## src/rtl/stream_deserializer.sv

```systemverilog
// stream_deserializer: regroups a valid-qualified byte stream into 8-byte frames,
// presented on eight parallel byte ports and held until acknowledged.
//
//   state   | meaning
//   --------+---------------------------------------------------------------
//   COLLECT | filling the shadow frame; din_rdy=1; the idle timeout is armed
//           | while a partial frame is held
//   PENDING | complete frame parked in shadow, output still occupied;
//           | incoming bytes are dropped (overflow)
module stream_deserializer #(
   parameter int TIMEOUT = 16
) (
   input  logic       clk,
   input  logic       rst_n,
   input  logic [7:0] din,
   input  logic       din_en,
   input  logic       frame_ack,
   output logic [7:0] b_0,
   output logic [7:0] b_1,
   output logic [7:0] b_2,
   output logic [7:0] b_3,
   output logic [7:0] b_4,
   output logic [7:0] b_5,
   output logic [7:0] b_6,
   output logic [7:0] b_7,
   output logic       frame_valid,
   output logic       din_rdy,
   output logic       frag_err,
   output logic       overflow,
   output logic [7:0] frame_cnt
);

   localparam int IW = (TIMEOUT < 2) ? 1 : $clog2(TIMEOUT + 1);
   // Count value on which the next idle cycle completes the timeout.
   localparam logic [IW-1:0] TO_LAST = (TIMEOUT > 0) ? IW'(TIMEOUT - 1) : '0;

   typedef enum logic {COLLECT = 1'b0, PENDING = 1'b1} state_t;

   state_t        state;
   logic [7:0]    shadow [8];
   logic [2:0]    wr_cnt;
   logic [IW-1:0] idle_cnt;
   logic          out_free;

   // The output register can take a new frame if empty or being released now.
   assign out_free = !frame_valid || frame_ack;
   assign din_rdy  = (state == COLLECT);

   // Collection FSM, shadow buffer, output frame register and status flags.
   always_ff @(posedge clk) begin
      if (!rst_n) begin
         state       <= COLLECT;
         wr_cnt      <= '0;
         idle_cnt    <= '0;
         for (int i = 0; i < 8; i++) shadow[i] <= '0;
         b_0         <= '0;
         b_1         <= '0;
         b_2         <= '0;
         b_3         <= '0;
         b_4         <= '0;
         b_5         <= '0;
         b_6         <= '0;
         b_7         <= '0;
         frame_valid <= 1'b0;
         frag_err    <= 1'b0;
         overflow    <= 1'b0;
         frame_cnt   <= '0;
      end else begin
         frag_err <= 1'b0;
         case (state)
            COLLECT: begin
               if (din_en) begin
                  idle_cnt <= '0;
                  // 3-bit counter wraps 7 -> 0 at the end of every frame
                  wr_cnt   <= wr_cnt + 3'd1;
                  if (wr_cnt == 3'd7) begin
                     if (out_free) begin
                        // 8th byte bypasses the shadow straight into b_7
                        b_0         <= shadow[0];
                        b_1         <= shadow[1];
                        b_2         <= shadow[2];
                        b_3         <= shadow[3];
                        b_4         <= shadow[4];
                        b_5         <= shadow[5];
                        b_6         <= shadow[6];
                        b_7         <= din;
                        frame_valid <= 1'b1;
                        frame_cnt   <= frame_cnt + 8'd1;
                     end else begin
                        shadow[7] <= din;
                        state     <= PENDING;
                     end
                  end else begin
                     shadow[wr_cnt] <= din;
                     if (frame_ack) frame_valid <= 1'b0;
                  end
               end else begin
                  if (frame_ack) frame_valid <= 1'b0;
                  if (TIMEOUT > 0 && wr_cnt != 3'd0) begin
                     if (idle_cnt == TO_LAST) begin
                        wr_cnt   <= '0;
                        idle_cnt <= '0;
                        frag_err <= 1'b1;
                     end else begin
                        idle_cnt <= idle_cnt + IW'(1);
                     end
                  end else begin
                     idle_cnt <= '0;
                  end
               end
            end
            PENDING: begin
               idle_cnt <= '0;
               if (din_en) overflow <= 1'b1;
               // frame_valid is necessarily 1 here, so the ack always reloads
               if (frame_ack) begin
                  b_0       <= shadow[0];
                  b_1       <= shadow[1];
                  b_2       <= shadow[2];
                  b_3       <= shadow[3];
                  b_4       <= shadow[4];
                  b_5       <= shadow[5];
                  b_6       <= shadow[6];
                  b_7       <= shadow[7];
                  frame_cnt <= frame_cnt + 8'd1;
                  state     <= COLLECT;
               end
            end
            default: state <= COLLECT;
         endcase
      end
   end

endmodule

```

## config.mk

```make
export PLATFORM = ihp-sg13g2
export DESIGN_NAME = stream_deserializer
export DESIGN_NICKNAME = d
export VERILOG_FILES = /design/src/rtl/stream_deserializer.sv
export SDC_FILE = /design/constraint.sdc
export NUM_CORES = 1
export LEC_CHECK = 0
export BUFFER_PORTS_ARGS = -buffer_cell sg13g2_buf_2
export CAP_MARGIN = 30
export CORE_AREA = 18 18 176 179
export CTS_CLUSTER_DIAMETER = 50
export DETAILED_ROUTE_END_ITERATION = 12
export DIE_AREA = 0 0 194 197
export GPL_ROUTABILITY_DRIVEN = 0
export PLACE_DENSITY = 0.82
export SYNTH_ARGS = -nofsm -noshare
export SYNTH_HDL_FRONTEND = slang
export SYNTH_SLANG_ARGS = --single-unit
```

## constraint.sdc

```tcl
create_clock -name clk -period 1.2 [get_ports clk]
set_input_delay 0.18 -clock clk [delete_from_list [all_inputs] [get_ports clk]]
set_output_delay 0.18 -clock clk [all_outputs]
set_load 0.005 [all_outputs]
```

==> metrics.log, run 1 <==
[metrics] Final Max Tran Viols: 0
[metrics] antenna violations before repair: 0
[metrics] Worst VDD drop: 9817 uV
[metrics] launch point of the worst reg-to-reg path: wr_cnt[0]
[metrics] cell area after synthesis: 12290 um^2
[metrics] classification of the worst setup path: register to register
[metrics] ANT nets after route: 0
[metrics] setup slack, reg-to-reg: 0.04 ns
[metrics] via count of the first global-routing pass: 5478
[metrics] half-perimeter wire length after detailed placement: 16810 um
[metrics] sequential fraction of the synthesis area: 58.98%
[metrics] final wirelength: 24110 um
[metrics] fraction of synthesized area in multiplexers: 4.723%
[metrics] overall routing resource usage: 8.366%
[metrics] final critical path time including I/O delays and setup: 1.163 ns
[metrics] overall die width: 194 um
[metrics] Placed Instance Area: 14420 um^2
[metrics] Row Count: 42
[metrics] clk slew on worst S/H paths: 0.03 ns
[metrics] RSZ-0062 raised after global routing: yes
[metrics] XOR/XNOR Fraction of Synth Area: 0.8266%
[metrics] clock tree from TritonCTS: done
[metrics] Seq pwr share: 52.9%
[metrics] Inserted Diodes: 0
[metrics] Die Span Y: 197 um
[metrics] count of mapped cells out of synthesis: 668
[metrics] simple logic cell fraction of the synthesized area: 20.25%
[metrics] synthesis-to-layout area growth: 35.47%
[metrics] most frequently used flop master after synthesis: sg13g2_dfrbpq_1
[metrics] share of post-route cells with drive strength above 1: 22.64%
[metrics] hold endpoint: shadow[0][5]
[metrics] post-DR vias/cell: 5.431
[metrics] depth of the worst register-to-register path: 6
[metrics] number of buffers created by CTS: 49
[metrics] length of the first detailed-routing pass in iterations: 4
[metrics] Required @ worst endpoint: 1.45 ns
[metrics] endpoint arrival time on the critical path: 1.41 ns
[metrics] fraction of power spent switching nets: 15.49%
[metrics] post-detailed-route wirelength per cell: 23.94 um
[metrics] Die ar.: 38220 um^2
[metrics] Hold Path Stages: 3
[metrics] largest family of logic cells by synthesized area: simple AND/OR/NAND/NOR gates
[metrics] First DRT Iteration DRCs: 336
[metrics] startpoint of the tightest hold check path: din[5]
[metrics] worst slew pin tran: 0.2041 ns
[metrics] worst clock skew: 0.006654 ns
[metrics] biggest fanout along the worst timing path: 8
[metrics] share of Yosys cell area claimed by the top area cell type: 58.98%
[metrics] power share of the clock group: 44.9%
[metrics] top-level I/O count: 88
[metrics] Clock Tree Root: sg13g2_buf_8
[metrics] first-pass GRT wire length: 36710 um
[metrics] worst hold-check path type: primary input to register
[metrics] Logic pwr share: 2.2%
[metrics] number of nets in the layout: 1009
[metrics] clk sinks: 148
[metrics] final setup violation count: 0
[metrics] crit path setup slack, layout: 0.03663 ns
[metrics] Filler Cell Count: 1127
[metrics] power spent charging and discharging nets: 0.001979 W
[metrics] total count of hold-check failures in the final report: 0
[metrics] most common library cell in the layout ignoring fill and taps: sg13g2_tiehi
[metrics] grt total ovfl: 0
[metrics] FF+latch count, synth: 148
[metrics] result of the run: finished with violations
[metrics] Worst Setup Slack post-DPL: -0.1998 ns
[metrics] starting utilization of the core area: 49.18%
[metrics] pin count of the biggest net entering global routing: 17
[metrics] max-fanout violation count: 1
[metrics] maximum clock frequency: 859.6 MHz
[metrics] Critical Path Start Type: register
[metrics] quantity of I/O buffers inserted on ports: 87
[metrics] source-to-sink clock delay at the later pin of the worst-skew pair: 0.37 ns
[metrics] YS warnings: 1
[metrics] crit path capture type: register
[metrics] floorplan core area: 25000 um^2
[metrics] Leakage Power: 658.5 nW
[metrics] post-route clock period utilization: 96.95%
[metrics] Design Area, Final: 16650 um^2
[metrics] Avg Inst Size Synth: 18.40 um^2
[metrics] top library cells by usage in the layout, fill and taps aside: 148 x sg13g2_tiehi, 144 x sg13g2_dfrbpq_1, 116 x sg13g2_nand2_1
[metrics] number of maximum-capacitance constraint violations: 0
[metrics] CTS max path bufs: 3
[metrics] internal power: 0.01080 W
[metrics] H-tree levels: 5
[metrics] cell type with the largest total area after synthesis: sg13g2_dfrbpq_1
[metrics] failing checks: max-fanout violations
[metrics] pwr dens: 767.5 nW/um^2
[metrics] post-synthesis cell type count: 30
[metrics] max_slew headroom: 91.86%
[metrics] top post-synthesis cells by area: sg13g2_dfrbpq_1 59%, sg13g2_nand2_1 7.5%, sg13g2_a21oi_1 5.5%
[metrics] endpoint of the lowest-slack register-to-register path: shadow[7][0]
[metrics] drt drc: 0
[metrics] complex-gate fraction of the synthesized area: 9.018%
[metrics] tap cell count: 0
[metrics] vias: 5469
==> routing by layer <==
metal | share of wire (%) | up-vias | global-route usage [%] | routed length (um)
Metal5 | 0 | - | 0 | 0
Metal2 | 56 | 2498 | 21.98 | 13540
Metal4 | 3.3 | 0 | 0 | 785
Metal3 | 41 | 137 | 12.39 | 9782
Metal1 | - | 2834 | - | -
==> cell families after synthesis <==
group | count (synthesis)
buf+inv | 67
other cells | 1
compound gates | 119
flops | 148
simple gates | 294
mux | 32
xor+xnor | 7
==> sequential cells by signal, indices dropped and copies added (netlist names), 3 cells and up <==
name,count
shadow,64
b_0,8
b_1,8
b_2,8
b_3,8
b_4,8
b_5,8
b_6,8
b_7,8
frame_cnt,8
idle_cnt,5
wr_cnt,3
==> power by group through the flow <==
stage	logic, W	registers, W	clock network [W]
2_1_floorplan	0.000172	0.00681	0
3_3_place_gp	0.000244	0.00682	0
3_5_place_dp	0.000248	0.00682	0
4_1_cts	0.000259	0.00676	0.00578
5_1_grt	0.000314	0.00677	0.00602
6_report	0.000280	0.00677	0.00573
==> cell usage after synthesis (2+ instances only) <==
master,count
sg13g2_a21o_1,3
sg13g2_a21oi_1,74
sg13g2_a221oi_1,3
sg13g2_and2_1,51
sg13g2_and4_1,2
sg13g2_buf_1,27
sg13g2_buf_16,2
sg13g2_buf_2,17
sg13g2_buf_4,2
sg13g2_buf_8,10
sg13g2_dfrbpq_1,148
sg13g2_inv_1,9
sg13g2_mux2_1,32
sg13g2_nand2_1,127
sg13g2_nand2b_1,59
sg13g2_nand3_1,6
sg13g2_nand4_1,4
sg13g2_nor2_1,21
sg13g2_nor2b_1,2
sg13g2_nor3_1,11
sg13g2_nor3_2,7
sg13g2_o21ai_1,38
sg13g2_xnor2_1,5
sg13g2_xor2_1,2
==> layout make-up <==
cell class | instances | area, um^2 | share of cell area, %
clock inverters | 12 | 65.32 | 0.3922
tie cells | 148 | 1074 | 6.450
inverters | 9 | 50.80 | 0.3051
flip-flops and latches | 148 | 7258 | 43.58
multi-input cells | 452 | 4402 | 26.43
repair buffers | 189 | 2299 | 13.80
clock buffers | 49 | 1504 | 9.032
==> timing repair <==
item / 4_1_cts / 5_1_grt
gates resized for setup: 14 / 67
hold buffers: 1 / 0
endpoints found under the setup margin: 54 / 104
pin swaps: 3 / 12
hold endpoints to repair: 1 / 0
setup buffers: 8 / 3
==> per-stage QoR <==
stage / instances / power [W] / utilization (%) / hold WS (ns) / TNS, ns
after detailed placement: 935 / 0.007067 / 57.69 / 0.2838 / -3.360
after CTS: 1005 / 0.01280 / 64.52 / 0.03014 / 0
after floorplan: 815 / 0.006981 / - / 0.2387 / 0
after global routing: 1007 / 0.01310 / 66.62 / 0.02352 / -0.2765
after global placement: 931 / 0.007062 / 57.58 / 0.2734 / 0
final: 1007 / 0.01278 / 66.62 / 0.05361 / 0
==> critical path, cell delays in order (launching register included) <==
cell and delay [ns]:
sg13g2_dfrbpq_2 0.19, sg13g2_buf_2 0.12, sg13g2_and4_1 0.20, sg13g2_nand4_1 0.14
sg13g2_buf_4 0.14, sg13g2_mux2_1 0.16, sg13g2_and2_1 0.10
==> how the worst max path moves through the flow <==
stage | start | end
finish | wr_cnt[0] | shadow[7][0]
global route | wr_cnt[1] | b_4[3]
CTS | wr_cnt[2] | frame_cnt[7]
detailed placement | din_en | b_0[4]
global placement | din_en | b_0[0]
floorplan | din_en | frame_cnt[1]
No activity file was read; power rests on OpenSTA's default activity.
==> run 2, diff against run 1 <==
--- a/config.mk
+++ b/config.mk
@@ -5,12 +5,13 @@
 export SDC_FILE = /design/constraint.sdc
 export NUM_CORES = 1
 export LEC_CHECK = 0
+export ABC_AREA = 1
 export BUFFER_PORTS_ARGS = -buffer_cell sg13g2_buf_2
 export CAP_MARGIN = 30
-export CORE_AREA = 18 18 176 179
+export CORE_AREA = 18 18 170 173
 export CTS_CLUSTER_DIAMETER = 50
 export DETAILED_ROUTE_END_ITERATION = 12
-export DIE_AREA = 0 0 194 197
+export DIE_AREA = 0 0 188 191
 export GPL_ROUTABILITY_DRIVEN = 0
 export PLACE_DENSITY = 0.82
 export SYNTH_ARGS = -nofsm -noshare
==> run 2 against run 1 <==
  * The flow still finishes with violations (max-fanout violations)
  * Synthesized cell count shrank 4.6%
  * First-iteration DRC count down 29%
  * Count of clock-buffer cells in the layout stayed put
  * Sequential cell count stayed put
  * Global-route usage is 0.26 points lower
  * Critical path depth unchanged
  * Setup slack better by 0.020 ns
  * Routed wire length decreased by 10%
  * Area after synthesis down 8.1%
  * Die area down 6.0%
  * Maximum frequency up 1.8%
==> metrics.log, run 2 <==
[metrics] endpoint arrival time on the critical path: 1.37 ns (-0.04 ns)
[metrics] maximum clock frequency: 874.7 MHz (+1.8%)
[metrics] Leakage Power: 593.7 nW (-9.8%)
[metrics] clk sinks: 148 (unchanged)
[metrics] final critical path time including I/O delays and setup: 1.143 ns (-0.02017 ns)
[metrics] Worst Setup Slack post-DPL: -0.01220 ns (+0.1876 ns)
[metrics] final setup violation count: 0 (unchanged)
[metrics] worst clock skew: 0.009529 ns (+0.002875 ns)
[metrics] Critical Path Start Type: register
[metrics] crit path max-delay cell type: sg13g2_dfrbpq_1
[metrics] top library cells by usage in the layout, fill and taps aside: 148 x sg13g2_dfrbpq_1, 148 x sg13g2_tiehi, 133 x sg13g2_o21ai_1
[metrics] grt total ovfl: 0 (unchanged)
[metrics] number of flip-flops under the largest register name: 64 (unchanged)
[metrics] pwr dens: 844.6 nW/um^2 (+10%)
[metrics] Required @ worst endpoint: 1.42 ns (-0.03 ns)
[metrics] floorplan core area: 22930 um^2 (-8.2%)
[metrics] most frequent cells after synthesis: 148 x sg13g2_dfrbpq_1, 133 x sg13g2_o21ai_1, 89 x sg13g2_inv_1
[metrics] post-route clock period utilization: 95.27% (-1.7 points)
[metrics] drt drc: 0 (unchanged)
[metrics] crit path setup slack, layout: 0.05680 ns (+0.02017 ns)
[metrics] vias: 5084 (-7.0%)
[metrics] overall routing resource usage: 8.104% (-0.26 points)
[metrics] Filler Cell Count: 1081 (-4.1%)
[metrics] CTS max path bufs: 3 (unchanged)
[metrics] total count of hold-check failures in the final report: 0 (unchanged)
[metrics] worst hold-check path type: primary input to register
[metrics] half-perimeter wire length after detailed placement: 15570 um (-7.3%)
[metrics] RSZ-0062 raised after global routing: yes
[metrics] Final Max Tran Viols: 0 (unchanged)
[metrics] max incr delay on CP: 0.24 ns (+0.04 ns)
[metrics] post-synthesis cell type count: 24 (-20%)
[metrics] quantity of I/O buffers inserted on ports: 87 (unchanged)
[metrics] footprint of the multi-input gates: 3253 um^2 (-26%)
[metrics] length of the first detailed-routing pass in iterations: 4 (unchanged)
[metrics] result of the run: finished with violations
[metrics] sequential fraction of the synthesis area: 64.17% (+5.2 points)
[metrics] First DRT Iteration DRCs: 237 (-29%)
[metrics] cell-by-cell trace of the critical path: nor2_2, nand2_2, nor3_2, buf_2, nand2_2, o21ai_1
[metrics] pin count of the biggest net entering global routing: 17 (unchanged)
[metrics] Avg Inst Size Synth: 17.74 um^2 (-3.6%)
[metrics] crit path capture type: register
[metrics] post-detailed-route wirelength per cell: 22.23 um (-7.2%)
[metrics] clk slew on worst S/H paths: 0.03 ns (about the same)
[metrics] max-fanout violation count: 1 (unchanged)
[metrics] YS warnings: 1 (unchanged)
[metrics] worst setup path startpoint: state
[metrics] max_slew headroom: 88.50% (-3.4 points)
[metrics] top-level I/O count: 88 (unchanged)
[metrics] clock tree from TritonCTS: done
[metrics] Metal3 Routed Length: 9171 um (-6.2%)
[metrics] classification of the worst setup path: register to register
[metrics] startpoint of the tightest hold check path: din[4]
[metrics] cell type with the largest total area after synthesis: sg13g2_dfrbpq_1
[metrics] Metal4 routed WL: 455 um (-42%)
[metrics] cell area after synthesis: 11300 um^2 (-8.1%)
[metrics] final wirelength: 21670 um (-10%)
[metrics] most instantiated library cell after synthesis: sg13g2_dfrbpq_1
[metrics] Die Span Y: 191 um (-3.0%)
[metrics] share of Yosys cell area claimed by the top area cell type: 64.17% (+5.2 points)
[metrics] first-pass GRT wire length: 33840 um (-7.8%)
[metrics] Critical path buffers and inverters: 1 (-1)
[metrics] overall die width: 188 um (-3.1%)
[metrics] Final TNS setup: 0 ns (unchanged)
[metrics] sequential cell area: 7250 um^2 (-0.10%)
[metrics] count of mapped cells out of synthesis: 637 (-4.6%)
[metrics] top post-synthesis cells by area: sg13g2_dfrbpq_1 64%, sg13g2_o21ai_1 11%, sg13g2_a21oi_1 6.3%
[metrics] worst slew pin tran: 0.2883 ns (+0.08425 ns)
[metrics] Die ar.: 35910 um^2 (-6.0%)
[metrics] Row Count: 40 (-4.8%)
[metrics] antenna violations before repair: 0 (unchanged)
[metrics] biggest fanout along the worst timing path: 8 (unchanged)
[metrics] synthesis-to-layout area growth: 33.89%
[metrics] Worst VDD drop: 12720 uV (+30%)
[metrics] share of post-route cells with drive strength above 1: 18.97% (-3.7 points)
[metrics] number of nets in the layout: 977 (-3.2%)
[metrics] ANT nets after route: 0 (unchanged)
[metrics] starting utilization of the core area: 49.26% (+0.085 points)
[metrics] most frequently used flop master after synthesis: sg13g2_dfrbpq_1
[metrics] via count of the first global-routing pass: 5185 (-5.3%)
[metrics] post-DR vias/cell: 5.214 (-4.0%)
[metrics] Clock Tree Root: sg13g2_buf_8
[metrics] cell count after placement: 902 (-3.5%)
[metrics] routed length on Metal2: 12040 um (-11%)
[metrics] source-to-sink clock delay at the later pin of the worst-skew pair: 0.37 ns (about the same)
[metrics] FF+latch count, synth: 148 (unchanged)
[metrics] Placed Instance Area: 13350 um^2 (-7.4%)
[metrics] Top reg by flops: shadow
[metrics] failing checks: max-fanout violations
[metrics] number of maximum-capacitance constraint violations: 0 (unchanged)
[metrics] number of buffers created by CTS: 49 (unchanged)
[metrics] Design Area, Final: 15130 um^2 (-9.2%)
[metrics] kind of cell adding the most delay to the critical path: simple AND/OR/NAND/NOR gates
[metrics] Cell Count, Final, Fillers Out: 975 (-3.2%)
[metrics] Inserted Diodes: 0 (unchanged)
[metrics] most repeated library cell on the critical path: sg13g2_nand2_2
[metrics] launch point of the worst reg-to-reg path: state
[metrics] tap cell count: 0 (unchanged)
[metrics] H-tree levels: 5 (unchanged)
==> run 2: worst reg2reg max path, delay by kind of cell (launching register included) <==
family / cells / stage delay (ns)
AO/OA/AOI/OAI: 1 / 0.16
flip-flops: 1 / 0.24
AND/OR/NAND/NOR: 4 / 0.47
buffers and inverters: 1 / 0.15
==> run 2: layout make-up <==
cell class | instances | share of cell area [%]
sequential | 148 | 47.93
multi-input combinational | 369 | 21.51
clock buffer | 49 | 9.944
timing repair buffer | 157 | 9.656
tie | 148 | 7.101
inverter | 92 | 3.430
clock inverter | 12 | 0.4318
==> run 2: per-stage QoR <==
step                hold WS, ns  total power [W]  utilization [%]
finish                  0.01127          0.01278            65.96
global route           0.006422          0.01310            65.96
CTS                    0.005719          0.01279            65.42
global placement         0.2591         0.007099            58.22
detailed placement       0.2661         0.007105            58.22
floorplan                0.2440         0.007009                -
==> run 2: logic make-up after synthesis <==
| kind of cell | share of synthesized area [%] |
|---|---|
| AND/OR/NAND/NOR | 10.79 |
| buffers and inverters | 7.082 |
| AO/OA/AOI/OAI | 17.89 |
| other | 0.06424 |
| flip-flops | 64.17 |
==> run 2: path summary, 6_finish.rpt <==
kind              slack, ns            to  depth (start not counted)
hold / removal         0.01  shadow[7][4]                          3
setup / recovery       0.06  shadow[5][5]                          6
hold reg to reg        0.28   idle_cnt[0]                          1
setup reg to reg       0.06  shadow[5][5]                          6
==> run 2: what timing repair did <==
item / 4_1_cts / 5_1_grt
setup endpoints to repair: 0 / 50
hold buffers: 5 / 1
resized for setup: 0 / 11
setup buffers: 0 / 6
hold endpoints to repair: 5 / 1
==> run 2: per-layer routing <==
layer	track usage [%]	vias to the layer above	part of all wire (%)
Metal5	0	-	0.018
Metal4	0.05028	2	2.1
Metal3	12.27	96	42
Metal2	21.22	2257	56
Metal1	-	2729	-
==> run 2: where the power goes <==
group	switching [W]	internal, W
Combinational	0.000231	0.0000757
Sequential	0.0000220	0.00675
Clock	0.00171	0.00398
Total	0.00197	0.0108
==> run 3, diff against run 2 <==
--- a/config.mk
+++ b/config.mk
@@ -14,6 +14,7 @@
 export DIE_AREA = 0 0 188 191
 export GPL_ROUTABILITY_DRIVEN = 0
 export PLACE_DENSITY = 0.82
+export SETUP_SLACK_MARGIN = 0.3
 export SYNTH_ARGS = -nofsm -noshare
 export SYNTH_HDL_FRONTEND = slang
 export SYNTH_SLANG_ARGS = --single-unit
==> constraint.sdc (replaced) <==
create_clock -name clk -period 1.25 [get_ports clk]
set_input_delay 0.1875 -clock clk [delete_from_list [all_inputs] [get_ports clk]]
set_output_delay 0.1875 -clock clk [all_outputs]
set_load 0.005 [all_outputs]
==> run 3 against run 2 <==
  * The flow still finishes with violations (max-fanout violations)
  * Via count increased by 3.9%
  * Non-clock buffer count grew 25
  * Clock skew is 0.0045 ns higher
  * Utilization up 4.8 points
  * Clock power down 3%
  * Critical path depth is 3 higher
  * Critical endpoint is now b_3[0]
  * Sequential cell count stayed put
  * Register-to-register slack improved by 0.08 ns
  * Global-route usage grew 0.45 points
  * Combinational power grew 15%
==> metrics.log, run 3 (synthesis results as in run 2) <==
[metrics] antenna violations before repair: 0 (unchanged)
[metrics] Inserted Diodes: 0 (unchanged)
[metrics] via count of the first global-routing pass: 5329 (+2.8%)
[metrics] floorplan core area: 22930 um^2 (unchanged)
[metrics] number of flip-flops under the largest register name: 64 (unchanged)
[metrics] First DRT Iteration DRCs: 337 (+42%)
[metrics] result of the run: finished with violations
[metrics] cell-by-cell trace of the critical path: nand2_2, nor2b_2, nand2_2, nand2_2, nand2_2, buf_8, buf_8, o21ai_1, a21oi_1
[metrics] max-fanout violation count: 1 (unchanged)
[metrics] first-pass GRT wire length: 35620 um (+5.3%)
[metrics] clk slew on worst S/H paths: 0.03 ns (about the same)
[metrics] length of the first detailed-routing pass in iterations: 4 (unchanged)
[metrics] max incr delay on CP: 0.19 ns (-0.05 ns)
[metrics] Design Area, Final: 16220 um^2 (+7.2%)
[metrics] Cell Count, Final, Fillers Out: 1000 (+2.6%)
[metrics] max_slew headroom: 88.14% (-0.36 points)
[metrics] worst hold margin: 0.01396 ns (+0.002690 ns)
[metrics] RSZ-0062 raised after global routing: yes
[metrics] CTS max path bufs: 3 (unchanged)
[metrics] Final TNS setup: 0 ns (unchanged)
[metrics] cell count after placement: 897 (-0.55%)
[metrics] Clock Tree Root: sg13g2_buf_8
[metrics] worst hold-check path type: primary input to register
[metrics] worst clock skew: 0.01404 ns (+0.004512 ns)
[metrics] endpoint arrival time on the critical path: 1.36 ns (about the same)
[metrics] number of buffers created by CTS: 49 (unchanged)
[metrics] Row Count: 40 (unchanged)
[metrics] quantity of I/O buffers inserted on ports: 87 (unchanged)
[metrics] crit path max-delay cell type: sg13g2_dfrbpq_2
[metrics] number of nets in the layout: 1002 (+2.6%)
[metrics] synthesis-to-layout area growth: 43.58%
[metrics] crit path capture type: register
[metrics] source-to-sink clock delay at the later pin of the worst-skew pair: 0.37 ns (about the same)
[metrics] Required @ worst endpoint: 1.50 ns (+0.08 ns)
[metrics] Die Span Y: 191 um (unchanged)
[metrics] Leakage Power: 556.7 nW (-6.2%)
[metrics] post-detailed-route wirelength per cell: 23.42 um (+5.4%)
[metrics] Worst VDD drop: 9862 uV (-22%)
[metrics] failing checks: max-fanout violations
[metrics] post-route clock period utilization: 89.29% (-6.0 points)
[metrics] drt drc: 0 (unchanged)
[metrics] number of maximum-capacitance constraint violations: 0 (unchanged)
[metrics] Placed Instance Area: 13350 um^2 (about the same)
[metrics] starting utilization of the core area: 49.26% (unchanged)
[metrics] fin util: 70.74% (+4.8 points)
[metrics] top-level I/O count: 88 (unchanged)
[metrics] Critical Path Start Type: register
[metrics] pin count of the biggest net entering global routing: 17 (unchanged)
[metrics] maximum clock frequency: 896.0 MHz (+2.4%)
[metrics] overall routing resource usage: 8.557% (+0.45 points)
[metrics] final wirelength: 23420 um (+8.1%)
[metrics] tap cell count: 0 (unchanged)
[metrics] worst slew pin tran: 0.2974 ns (+0.009026 ns)
[metrics] pwr dens: 761.9 nW/um^2 (-9.8%)
[metrics] clock tree from TritonCTS: done
[metrics] Die ar.: 35910 um^2 (unchanged)
[metrics] grt total ovfl: 0 (unchanged)
[metrics] final setup violation count: 0 (unchanged)
[metrics] post-DR vias/cell: 5.280 (+1.3%)
[metrics] final critical path time including I/O delays and setup: 1.116 ns (-0.02709 ns)
[metrics] Final Max Tran Viols: 0 (unchanged)
[metrics] share of post-route cells with drive strength above 1: 26.50% (+7.5 points)
[metrics] biggest fanout along the worst timing path: 8 (unchanged)
[metrics] clk sinks: 148 (unchanged)
[metrics] total count of hold-check failures in the final report: 0 (unchanged)
[metrics] overall die width: 188 um (unchanged)
[metrics] half-perimeter wire length after detailed placement: 15430 um (-0.91%)
[metrics] ANT nets after route: 0 (unchanged)
[metrics] most repeated library cell on the critical path: sg13g2_nand2_2
[metrics] H-tree levels: 5 (unchanged)
[metrics] vias: 5280 (+3.9%)
[metrics] most common library cell in the layout ignoring fill and taps: sg13g2_tiehi
[metrics] classification of the worst setup path: register to register
[metrics] top library cells by usage in the layout, fill and taps aside: 148 x sg13g2_tiehi, 146 x sg13g2_dfrbpq_1, 133 x sg13g2_o21ai_1
[metrics] Top reg by flops: shadow
-- run 3: area by class of cell --
type | instances | area [um^2]
sequential | 148 | 7254
fill | 981 | 6711
multi-input combinational | 369 | 3473
timing repair buffer | 182 | 2312
clock buffer | 49 | 1504
tie | 148 | 1074
inverter | 92 | 540.7
clock inverter | 12 | 65.32
-- run 3: per-stage QoR --
step / setup WS (ns) / power (W)
3_5_place_dp: 0.08282 / 0.006819
2_1_floorplan: 0.2602 / 0.006732
3_3_place_gp: 0.1182 / 0.006813
5_1_grt: 0.07392 / 0.01264
4_1_cts: 0.1824 / 0.01234
6_report: 0.1339 / 0.01236
-- run 3: what timing repair did --
item | CTS | global route
pin swaps | 22 | 22
gates resized for setup | 72 | 55
setup buffers | 19 | 17
hold buffers | 6 | 0
setup endpoints to repair | 142 | 143
hold endpoints to repair | 6 | 0
-- run 3: routing by layer --
metal	vias up	wire (um)	GRT usage (%)
Metal1	2792	-	-
Metal5	-	0	0
Metal4	0	614	0.1131
Metal3	106	9330	12.60
Metal2	2382	13470	22.81
-- run 3: report_power, final --
group          switching, W  internal [W]  total (W)
clock network       0.00168       0.00382    0.00550
registers         0.0000250       0.00649    0.00651
logic              0.000245      0.000109   0.000354
-- run 3: worst max-delay path: cells and delay by family (launching register included) --
kind | cells | cell delay [ns]
flops | 1 | 0.19
compound gates | 2 | 0.22
simple gates | 5 | 0.34
buf+inv | 2 | 0.23
-- run 3: worst paths after layout --
check              startpoint           end  slack [ns]  cells past startpoint
hold / removal         din[0]  shadow[7][0]        0.01                      3
setup / recovery    wr_cnt[1]        b_3[0]        0.13                      9
setup reg to reg    wr_cnt[1]        b_3[0]        0.13                      9
hold reg to reg   idle_cnt[0]   idle_cnt[0]        0.28                      1
